### src/rtl/a2d_arbiter.sv
// -----------------------------------------------------------------------------
// a2d_arbiter
//   Shares one A2D_intf SPI converter between two requesters. Port A is the
//   round-robin slider poller; port B is a high-priority on-demand client.
//   One owner is granted at a time. The arbiter issues strt_cnv/chnnl to
//   A2D_intf and returns the result to the owner with a one-cycle done pulse.
//   B wins simultaneous requests, but A is forced through after MAX_CONSEC
//   consecutive B grants taken while A was waiting.
//
// Optional feature: define A2D_WDOG_EN to enable the WAIT-state watchdog.
//   After TIMEOUT_CYC cycles in WAIT the conversion is aborted. The result is
//   then 12'hFFF and timeout is raised together with the done pulse. Without
//   the macro, WAIT holds indefinitely and timeout is tied low.
//
// Ports
//   clk, rst_n           clock, asynchronous active-low reset
//   req_a, chnnl_a[2:0]  requester A: level request, channel sampled at grant
//   req_b, chnnl_b[2:0]  requester B: level request, channel sampled at grant
//   done_a, done_b       one-cycle completion pulse to the owner
//   result[11:0]         last conversion result, held until the next done
//   timeout              qualifies done_x: conversion aborted by watchdog
//   strt_cnv             one-cycle start pulse to A2D_intf
//   chnnl[2:0]           channel to A2D_intf, stable from START through WAIT
//   cnv_cmplt, res[11:0] completion flag and result from A2D_intf
// -----------------------------------------------------------------------------
module a2d_arbiter #(
   parameter int unsigned MAX_CONSEC  = 3,
   parameter int unsigned TIMEOUT_CYC = 4096
) (
   input  logic        clk,
   input  logic        rst_n,
   input  logic        req_a,
   input  logic [2:0]  chnnl_a,
   input  logic        req_b,
   input  logic [2:0]  chnnl_b,
   output logic        done_a,
   output logic        done_b,
   output logic [11:0] result,
   output logic        timeout,
   output logic        strt_cnv,
   output logic [2:0]  chnnl,
   input  logic        cnv_cmplt,
   input  logic [11:0] res
);

   localparam int unsigned CW = ($clog2(MAX_CONSEC + 1) < 1) ? 1 : $clog2(MAX_CONSEC + 1);

   typedef enum logic [1:0] {S_IDLE, S_START, S_WAIT, S_DONE} state_t;

   state_t          r_state;
   state_t          w_next;
   logic            r_owner_b;
   logic [2:0]      r_chnnl;
   logic [11:0]     r_result;
   logic            r_timeout;
   logic [CW-1:0]   r_consec_b;
   logic            w_sat;
   logic            w_grant_a;
   logic            w_grant_b;
   logic            w_wdog_hit;

   // B wins a tie unless it has already taken MAX_CONSEC grants past a waiting A
   assign w_sat     = (r_consec_b == CW'(MAX_CONSEC));
   assign w_grant_b = req_b && !(req_a && w_sat);
   assign w_grant_a = req_a && !w_grant_b;

`ifdef A2D_WDOG_EN
   localparam int unsigned WW = ($clog2(TIMEOUT_CYC + 1) < 1) ? 1 : $clog2(TIMEOUT_CYC + 1);
   logic [WW-1:0] r_wdog;

   // Cleared in START, so every WAIT phase begins counting from zero
   always_ff @(posedge clk or negedge rst_n) begin
      if (!rst_n)
         r_wdog <= '0;
      else if (r_state == S_START)
         r_wdog <= '0;
      else if (r_state == S_WAIT)
         r_wdog <= r_wdog + WW'(1);
   end

   assign w_wdog_hit = (r_state == S_WAIT) && (r_wdog == WW'(TIMEOUT_CYC - 1));
`else
   assign w_wdog_hit = 1'b0;
`endif

   // State register
   always_ff @(posedge clk or negedge rst_n) begin
      if (!rst_n)
         r_state <= S_IDLE;
      else
         r_state <= w_next;
   end

   // Next-state logic
   always_comb begin
      w_next = r_state;
      case (r_state)
         S_IDLE:  if (w_grant_a || w_grant_b) w_next = S_START;
         S_START: w_next = S_WAIT;
         S_WAIT:  if (cnv_cmplt || w_wdog_hit) w_next = S_DONE;
         S_DONE:  w_next = S_IDLE;
         default: w_next = S_IDLE;
      endcase
   end

   // Outputs
   always_comb begin
      strt_cnv = 1'b0;
      done_a   = 1'b0;
      done_b   = 1'b0;
      timeout  = 1'b0;
      case (r_state)
         S_START: strt_cnv = 1'b1;
         S_DONE: begin
            done_a  = !r_owner_b;
            done_b  = r_owner_b;
            timeout = r_timeout;
         end
         default: ;
      endcase
   end

   assign chnnl  = r_chnnl;
   assign result = r_result;

   // Grant bookkeeping and result capture
   always_ff @(posedge clk or negedge rst_n) begin
      if (!rst_n) begin
         r_owner_b  <= 1'b0;
         r_chnnl    <= '0;
         r_result   <= '0;
         r_timeout  <= 1'b0;
         r_consec_b <= '0;
      end else begin
         case (r_state)
            S_IDLE: begin
               if (w_grant_a) begin
                  r_owner_b  <= 1'b0;
                  r_chnnl    <= chnnl_a;
                  r_consec_b <= '0;
               end else if (w_grant_b) begin
                  r_owner_b  <= 1'b1;
                  r_chnnl    <= chnnl_b;
                  // A B grant over a pending A is only possible below saturation
                  r_consec_b <= req_a ? (r_consec_b + CW'(1)) : '0;
               end
            end
            S_WAIT: begin
               // A completion in the expiry cycle takes priority over the watchdog
               if (cnv_cmplt) begin
                  r_result  <= res;
                  r_timeout <= 1'b0;
               end else if (w_wdog_hit) begin
                  r_result  <= 12'hFFF;
                  r_timeout <= 1'b1;
               end
            end
            default: ;
         endcase
      end
   end

endmodule
### config.mk
export PLATFORM = ihp-sg13g2
export DESIGN_NAME = a2d_arbiter
export DESIGN_NICKNAME = d
export VERILOG_FILES = /design/src/rtl/a2d_arbiter.sv
export SDC_FILE = /design/constraint.sdc
export NUM_CORES = 1
export LEC_CHECK = 0
export ABC_AREA = 1
export BUFFER_PORTS_ARGS = -buffer_cell sg13g2_buf_2
export CAP_MARGIN = 20
export CORE_AREA = 20 20 83 86
export CTS_BUF_LIST = sg13g2_buf_16
export CTS_CLUSTER_SIZE = 8
export DETAILED_ROUTE_END_ITERATION = 12
export DIE_AREA = 0 0 103 106
export GPL_TIMING_DRIVEN = 0
export PLACE_DENSITY = 0.67
export REMOVE_ABC_BUFFERS = 1
export SETUP_SLACK_MARGIN = 0.5
export SYNTH_ARGS = -nofsm -noshare
export SYNTH_HDL_FRONTEND = slang
export SYNTH_SLANG_ARGS = --single-unit
### constraint.sdc
create_clock -name clk -period 1.22 [get_ports clk]
set_input_delay 0.244 -clock clk [delete_from_list [all_inputs] [get_ports clk]]
set_output_delay 0.244 -clock clk [all_outputs]
set_load 0.03 [all_outputs]
# Word-level counts from Yosys, hierarchy flattened
# Index checks and enable logic that the tools add are counted.
[classes]
add_sub_neg = 1
n_eq_ne = 6
n_mux = 16
n_reduce_logical = 12
[ops]
columns = ["cell", "count"]
rows = [
  ["$mux 12", 1],
  ["$mux 2", 5],
  ["$pmux 2 s4", 1],
  ["$mux 1", 7],
  ["$eq 2x2->1 const B", 3],
  ["$mux 3", 2],
  ["$reduce_and 2->1", 3],
  ["$ne 2x2->1 const B", 2],
  ["$logic_and 1x1->1", 3],
  ["$logic_not 1->1", 3],
  ["$add 2x1->2 const B", 1],
  ["$eq 2x1->1 const B", 1],
  ["$logic_not 2->1", 1],
  ["$reduce_bool 2->1", 1],
  ["$logic_or 1x1->1", 1],
]
[totals]
regBits = 21
in_bits = 23
output_inout_bits = 19
wordCells = 41

# Logic depth before layout (Yosys ltp)
# Gate-level depths: netlist (run 1).
[depth]
word_depth = 9
ltp_mapped = 6

# Worst setup path after synthesis (run 1)
# No wires, ideal clock.
[synth_path]
path_type = "input -> register"
from = "in req_a"
to = "reg r_owner_b"
setup_ns = 0.122
t_arrival_ns = 0.664
slack_ns = 0.433
path_stages = 2
n_path_buf = 0
cell_sequence = "o21ai_1 > mux2_1"
[synth_between]
elab_chain_len = 7
word_cells_on_any_way = 8
cone_classes = "1 x mux; 7 x reduce/logical"
[synth_lines]
columns = ["item", "line", "rtl"]
rows = [
  ["start: declaration", "32", "input logic req_a,"],
  ["$logic_and 1x1->1", "64", "assign w_grant_b = req_b && !(req_a && w_sat);"],
  ["$logic_not 1->1", "64", ""],
  ["$logic_and 1x1->1", "64", ""],
  ["$logic_not 1->1", "65", "assign w_grant_a = req_a && !w_grant_b;"],
  ["$logic_and 1x1->1", "65", ""],
  ["$reduce_bool 2->1 (no source line)", "--", ""],
  ["$reduce_and 2->1 (no source line)", "--", ""],
  ["end signal: assignment", "129", "r_owner_b <= 1'b0;"],
  ["end signal: assignment", "138", "r_owner_b <= 1'b0;"],
  ["end signal: assignment", "142", "r_owner_b <= 1'b1;"],
  ["end: declaration", "52", "logic r_owner_b;"],
]
# Several ways; a longest one is shown, not always the timed one.
# A chain may end at the register's enable or synchronous reset.

# Worst setup path after layout (run 1)
[layout_path]
from = "reg r_state[1]"
to = "out done_b"
[layout_between]
elab_chain_len = 2
[layout_lines]
columns = ["item", "line", "rtl"]
rows = [
  ["start: declaration", "50", "state_t r_state;"],
  ["start signal: assignment", "91", "r_state <= w_next;"],
  ["$eq 2x2->1", "112", "case (r_state)"],
  ["$mux 1", "112", ""],
  ["end: declaration", "37", "output logic done_b,"],
]
# No other way between the ends.

==> summary.txt, run 1 <==
Drt
  – Initial drt markers: 35
  – Via count: ~710
  – Routed WL: 3440 um
  – DRC errors left: 0
  – Routed WL per cell: around 25 um
  – Via/cell ratio: 5.25
  – Antenna-violating nets left: 0
  – DRT Pass-1 Iters: 3

Placed design
  – Port Buf Inserts: 40
  – Routability cong.: 0.554
  – Placed instance area: around 2000 sq um
  – Place WS: 0.203 ns
  – HPWL after DPL: roughly 2700 um

Die
  – Die Ht: 106 um
  – Num rows: 16
  – Tapcell count: 0
  – Chip width: slightly above 100 um
  – Initial core utilization: 41.8%
  – Core region area: 3770 sq um
  – I/O Pins: 42
  – Die area: 10900 sq um

Logic synthesis
  – Synthesized instance count: 80
  – Post-synth top flop: dfrbpq_1
  – Mapped Area: approximately 1600 sq um
  – Synth unique cells: 16
  – Largest area contributor in the netlist: dfrbpq_1
  – Syn avg cell area: 19.7 sq um
  – FF+latch count, synth: 20
  – Ys Warns: 1
  – Post-synth top area share: approximately 62%
  – Synth cell count leaders: 20 x dfrbpq_1, 17 x nand2_1, 13 x mux2_1, 9 x inv_1, 7 x nand3_1
  – Sequential share of the synthesized area: 62.1%
  – Largest cells by area after synthesis: dfrbpq_1 62%, mux2_1 15%, nand2_1 7.8%
  – Count leader, synth: dfrbpq_1

STA
  – Hold Fails Final Rpt: 0
  – Unrepaired setup endpoints after global routing: yes
  – Period utilization: 67.4%
  – Max-fanout violation count: 0
  – WHS: 0.290 ns
  – Max_slew headroom: around 90%
  – Slack of the critical path: 0.398 ns
  – F_max: ~1.2 GHz
  – Min Tclk post-route: 0.822 ns
  – Clock skew: 0.000658 ns
  – Fin. max-slew vios: 0
  – Final setup vio count: 0
  – Slew @ Worst Pin: ~0.19 ns

Critical path
  – Critical path peak fanout: 4
  – Crit-path cells: nand2_2, nor2b_2, buf_2
  – Worst Setup Start Kind: flip-flop
  – Flop-to-flop setup slack: approximately 0.42 ns
  – Required @ worst endpoint: 0.98 ns
  – CP Class: reg -> out
  – Max stage delay on crit path: 0.19 ns
  – CP max-delay cell: dfrbpq_2
  – Worst setup EP type: output pin
  – Crit path DAT: ~0.58 ns

Worst hold path
  – Hold WC Path Type: reg -> reg

Clocking
  – Number of H-tree levels: 2
  – Root buffer cell: buf_16
  – Clock sink count: 20
  – CTS Buf Count: 5
  – Worst skew pair latency: 0.13 ns
  – Clock Tree Buf Depth: 2
  – Clock-pin slew on the worst setup and hold paths: about 0.02 ns
  – CTS tree: built

GRT
  – Vias in the first global route: 775
  – First-pass GRT wire length: 5240 um
  – Initial antenna violation count: 0
  – Tot GR Track Use: between 4 and 5%
  – GR Overflow Total: 0
  – Largest net degree at the start of global routing: 9

Pwr
  – Leak: 0.111 uW
  – Worst vdd ir: ~9000 uV
  – PwrDens: 1400 nW/um^2

Finish
  – Area Overhead vs Synth: 48.6%
  – Fin nets: 160
  – Final instance area: 2350 sq um
  – Layout cell share with drive strength beyond 1: a little under 50%
  – Antenna Cells: 0

Outcome
  – Outcome: finished, final reports clean

Flow run
  – MaxCap Viol Count: 0
## cells in the final DEF (no fill, tap or decap), drive strengths merged
cell type,instances
a21oi,2
o21ai,1
nand2,17
nor2b,2
mux2,13
inv,10
buf,58
a22oi,1
dfrbpq,20
nor2,3
nand3,7
tielo,1
## power by group
group          internal, uW  total (uW)  switching [uW]
sequential             1340        1460             116
clock                   595         799             203
combinational           487        1040             552
## critical path, delay by kind of cell, from the launching register on
kind	cells	cell delay (ns)
flip-flops	1	0.19
AND/OR/NAND/NOR	2	0.13
buffers and inverters	1	0.12
## cells by family (layout without fill, tap and decap cells)
family | Yosys count | after routing | synth area share [%]
compound gates | 4 | 4 | 2.41
buf+inv | 13 | 68 | 5.52
flops | 20 | 20 | 62.1
mux | 13 | 13 | 14.9
other cells | 1 | 1 | 0.460
simple gates | 29 | 29 | 14.6
## through the flow
stage | cells | utilization (%) | TNS, ns | total power (uW)
floorplan | 77 | - | 0 | 2010
global placement | 117 | 50.6 | -0.385 | 2330
detailed placement | 122 | 51.6 | 0 | 2350
CTS | 132 | 59.3 | 0 | 3220
global route | 135 | 62.2 | 0 | 3450
finish | 135 | 62.2 | 0 | 3290
## flip-flops by register name (all words and copies together), names as in the netlist
register	flops
r_owner_b	1
result	12
chnnl	3
r_state	2
r_consec_b	2
## final timing paths
path,start,end,cells past startpoint
max in group asynchronous,rst_n,r_consec_b[0],3
min,chnnl[2],chnnl[2],2
max reg2reg,r_state[1],chnnl[0],7
max,r_state[1],done_b,3
min reg2reg,chnnl[2],chnnl[2],2
min in group asynchronous,rst_n,result[4],2
## metal layers
layer | up-vias | global-route usage, % | routed length, um
Metal1 | 382 | - | -
Metal2 | 323 | 10.9 | 1660
Metal4 | 0 | 0 | 12
Metal3 | 4 | 8.16 | 1760
Metal5 | - | 0 | 0
## layout make-up
type	count	area (sq um)
Fill cell	185	1430
Sequential cell	20	983
Multi-Input combinational cell	46	535
Timing Repair Buffer	53	532
Clock buffer	5	227
Inverter	10	61.7
Tie cell	1	7.26
## what timing repair did
action	in CTS	in global routing
endpoints found under the setup margin	38	37
cloned	0	0
setup buffers	5	3
hold buffers	0	0
resized for setup	10	18
pin swaps	3	7
No activity file was read; power rests on OpenSTA's default activity.
==> inputs of run 2 (changes only) <==
==> constraint.sdc (replaced) <==
create_clock -name clk -period 0.8 [get_ports clk]
set_input_delay 0.16 -clock clk [delete_from_list [all_inputs] [get_ports clk]]
set_output_delay 0.16 -clock clk [all_outputs]
set_load 0.03 [all_outputs]
==> summary.txt, run 2 (synthesized netlist as in run 1, its figures left out) <==
STA
  – Unrepaired setup endpoints after global routing: yes
  – Min Tclk post-route: 0.754 ns
  – Max-fanout violation count: 0 (unchanged)
  – Max_slew headroom: 92.7% (+0.26 points)
  – Final setup vio count: 0 (unchanged)
  – Fin. max-slew vios: 0 (unchanged)
  – WHS: 0.223 ns (-0.0663 ns)
  – Period utilization: between 90% and 100%
  – Slew @ Worst Pin: 0.182 ns (-0.00655 ns)
  – Clock skew: 0.000795 ns (+0.000137 ns)
  – F_max: ~1.3 GHz
  – Hold Fails Final Rpt: 0 (unchanged)

Finish
  – Commonest non-fill, non-tap cell in the layout: buf_2
  – Area Overhead vs Synth: 78.5%
  – Fillers: 140 (-24%)
  – Max reg flops: 12 (unchanged)
  – Final Util: 74.7% (+13 points)
  – Fin nets: 168 (+5.0%)
  – Final instance area: 2820 sq um (+20%)
  – Antenna Cells: 0 (unchanged)
  – Layout cell share with drive strength beyond 1: 56.6% (+7.8 points)
  – Sequential Area: 1010 sq um (+2.6%)
  – Final Non-Filler Cells: 143 (+5.9%)
  – Area occupied by multi-input gates: 539 sq um (+0.68%)
  – Most frequent cells in the layout: 24 x buf_2, 18 x buf_8, 16 x dfrbpq_2

Clocking
  – CTS tree: built
  – CTS Buf Count: 5 (unchanged)
  – Root buffer cell: buf_16
  – Hold buffer count at CTS: 0 (unchanged)
  – Clock Tree Buf Depth: 2 (unchanged)
  – Number of H-tree levels: 2 (unchanged)
  – Worst skew pair latency: 0.13 ns (about the same)
  – Clock sink count: 20 (unchanged)
  – Clock-pin slew on the worst setup and hold paths: 0.02 ns (about the same)

Die
  – Num rows: 16 (unchanged)
  – Initial core utilization: 41.8% (unchanged)
  – Tapcell count: 0 (unchanged)
  – Die area: 10900 sq um (unchanged)
  – Die Ht: 106 um (unchanged)
  – I/O Pins: 42 (unchanged)
  – Core region area: 3770 sq um (unchanged)
  – Chip width: 103 um (unchanged)

Critical path
  – RR Endpoint: result[1]
  – Worst setup EP type: flip-flop
  – Required @ worst endpoint: 0.81 ns (-0.17 ns)
  – Flop-to-flop setup slack: 0.05 ns (-0.37 ns)
  – CP Class: reg -> reg
  – FF-to-FF Start: r_state[0]
  – Worst Setup Start Kind: flip-flop
  – Crit path DAT: 0.76 ns (+0.18 ns)
  – Critical path peak fanout: 8 (+4)
  – Worst Reg-to-Reg Cells: 5 (-2)

GRT
  – Most used routing layer: Metal2
  – Metal4 usage: 0% (unchanged)
  – Vias in the first global route: 798 (+3.0%)
  – First-pass GRT wire length: 5680 um (+8.4%)
  – GR Overflow Total: 0 (unchanged)
  – Initial antenna violation count: 0 (unchanged)
  – Tot GR Track Use: 5.09% (+0.40 points)
  – Largest net degree at the start of global routing: 9 (unchanged)
  – GRT Metal2 Usage: 12.2% (+1.2 points)
  – Metal3 GRT Util: 8.66% (+0.49 points)

Placed design
  – Port Buf Inserts: 40 (unchanged)
  – Routability cong.: 0.554 (unchanged)
  – HPWL after DPL: 2650 um (unchanged)
  – Placed instance area: 1950 sq um (unchanged)
  – Dpl cells: 122 (unchanged)

Drt
  – Routed WL per cell: 25.9 um (+1.8%)
  – Routed WL: 3710 um (+7.9%)
  – Via/cell ratio: 5.08 (-3.2%)
  – DRC errors left: 0 (unchanged)
  – Via count: 727 (+2.5%)
  – Initial drt markers: 45 (+29%)
  – Antenna-violating nets left: 0 (unchanged)
  – DRT Pass-1 Iters: 4 (+1)

Worst hold path
  – Hold Path End: result[8]
  – Hold Crit Start: res[8]
  – Hold Crit Depth: 2 (unchanged)
  – Hold WC Path Type: in -> reg

Flow run
  – MaxCap Viol Count: 0 (unchanged)

Pwr
  – PwrDens: 2070 nW/um^2 (+48%)
  – Leak: 0.0982 uW (-12%)
  – Worst vdd ir: 9910 uV (+9.6%)

Outcome
  – Outcome: finished, final reports clean
-- run 2: power by group --
| part | switching [uW] | internal (uW) |
|---|---|---|
| combinational | 897 | 1360 |
| clock | 311 | 908 |
| sequential | 254 | 2110 |
-- run 2: timing repair --
item	4_1_cts	5_1_grt
pin swaps	5	3
endpoints found under the setup margin	58	54
resized for setup	72	11
setup buffers	11	5
-- run 2: metal layers --
metal   routed length [um]  part of all wire, %  vias up
Metal1                   -                    -      401
Metal2                1880                   51      313
Metal3                1790                   48       13
Metal4                  33                 0.89        0
Metal5                   0                    0        -
-- run 2: worst max-delay path, cell delays in order (launching register included) --
cell and delay (ns):
dfrbpq_2 0.20, inv_2 0.04, nand3_1 0.04, buf_4 0.11, buf_16 0.08, mux2_1 0.16
-- run 2: how the worst max path moves through the flow --
stage	end	slack, ns	start
after floorplan	result[0]	-0.19	r_state[0]
after global placement	result[5]	-0.38	r_state[0]
after detailed placement	chnnl[1]	-0.13	req_a
after CTS	done_b	0.04	r_state[0]
after global routing	done_b	0.006	r_state[1]
final	result[1]	0.05	r_state[0]
-- run 2: cell type report --
| cell class | instances | area share, % |
|---|---|---|
| inverter | 10 | 2.06 |
| multi-input combinational | 46 | 19.1 |
| timing repair buffer | 61 | 34.7 |
| sequential | 20 | 35.8 |
| clock buffer | 5 | 8.05 |
| tie | 1 | 0.258 |
-- run 2: per-stage QoR --
stage,setup slack [ns],setup TNS (ns),power (uW)
after global routing,0.00579,0,6100
final,0.0455,0,5850
after CTS,0.0392,0,5670
after detailed placement,-0.133,-1.81,3580
after floorplan,-0.187,-2.32,3070
after global placement,-0.383,-5.35,3550
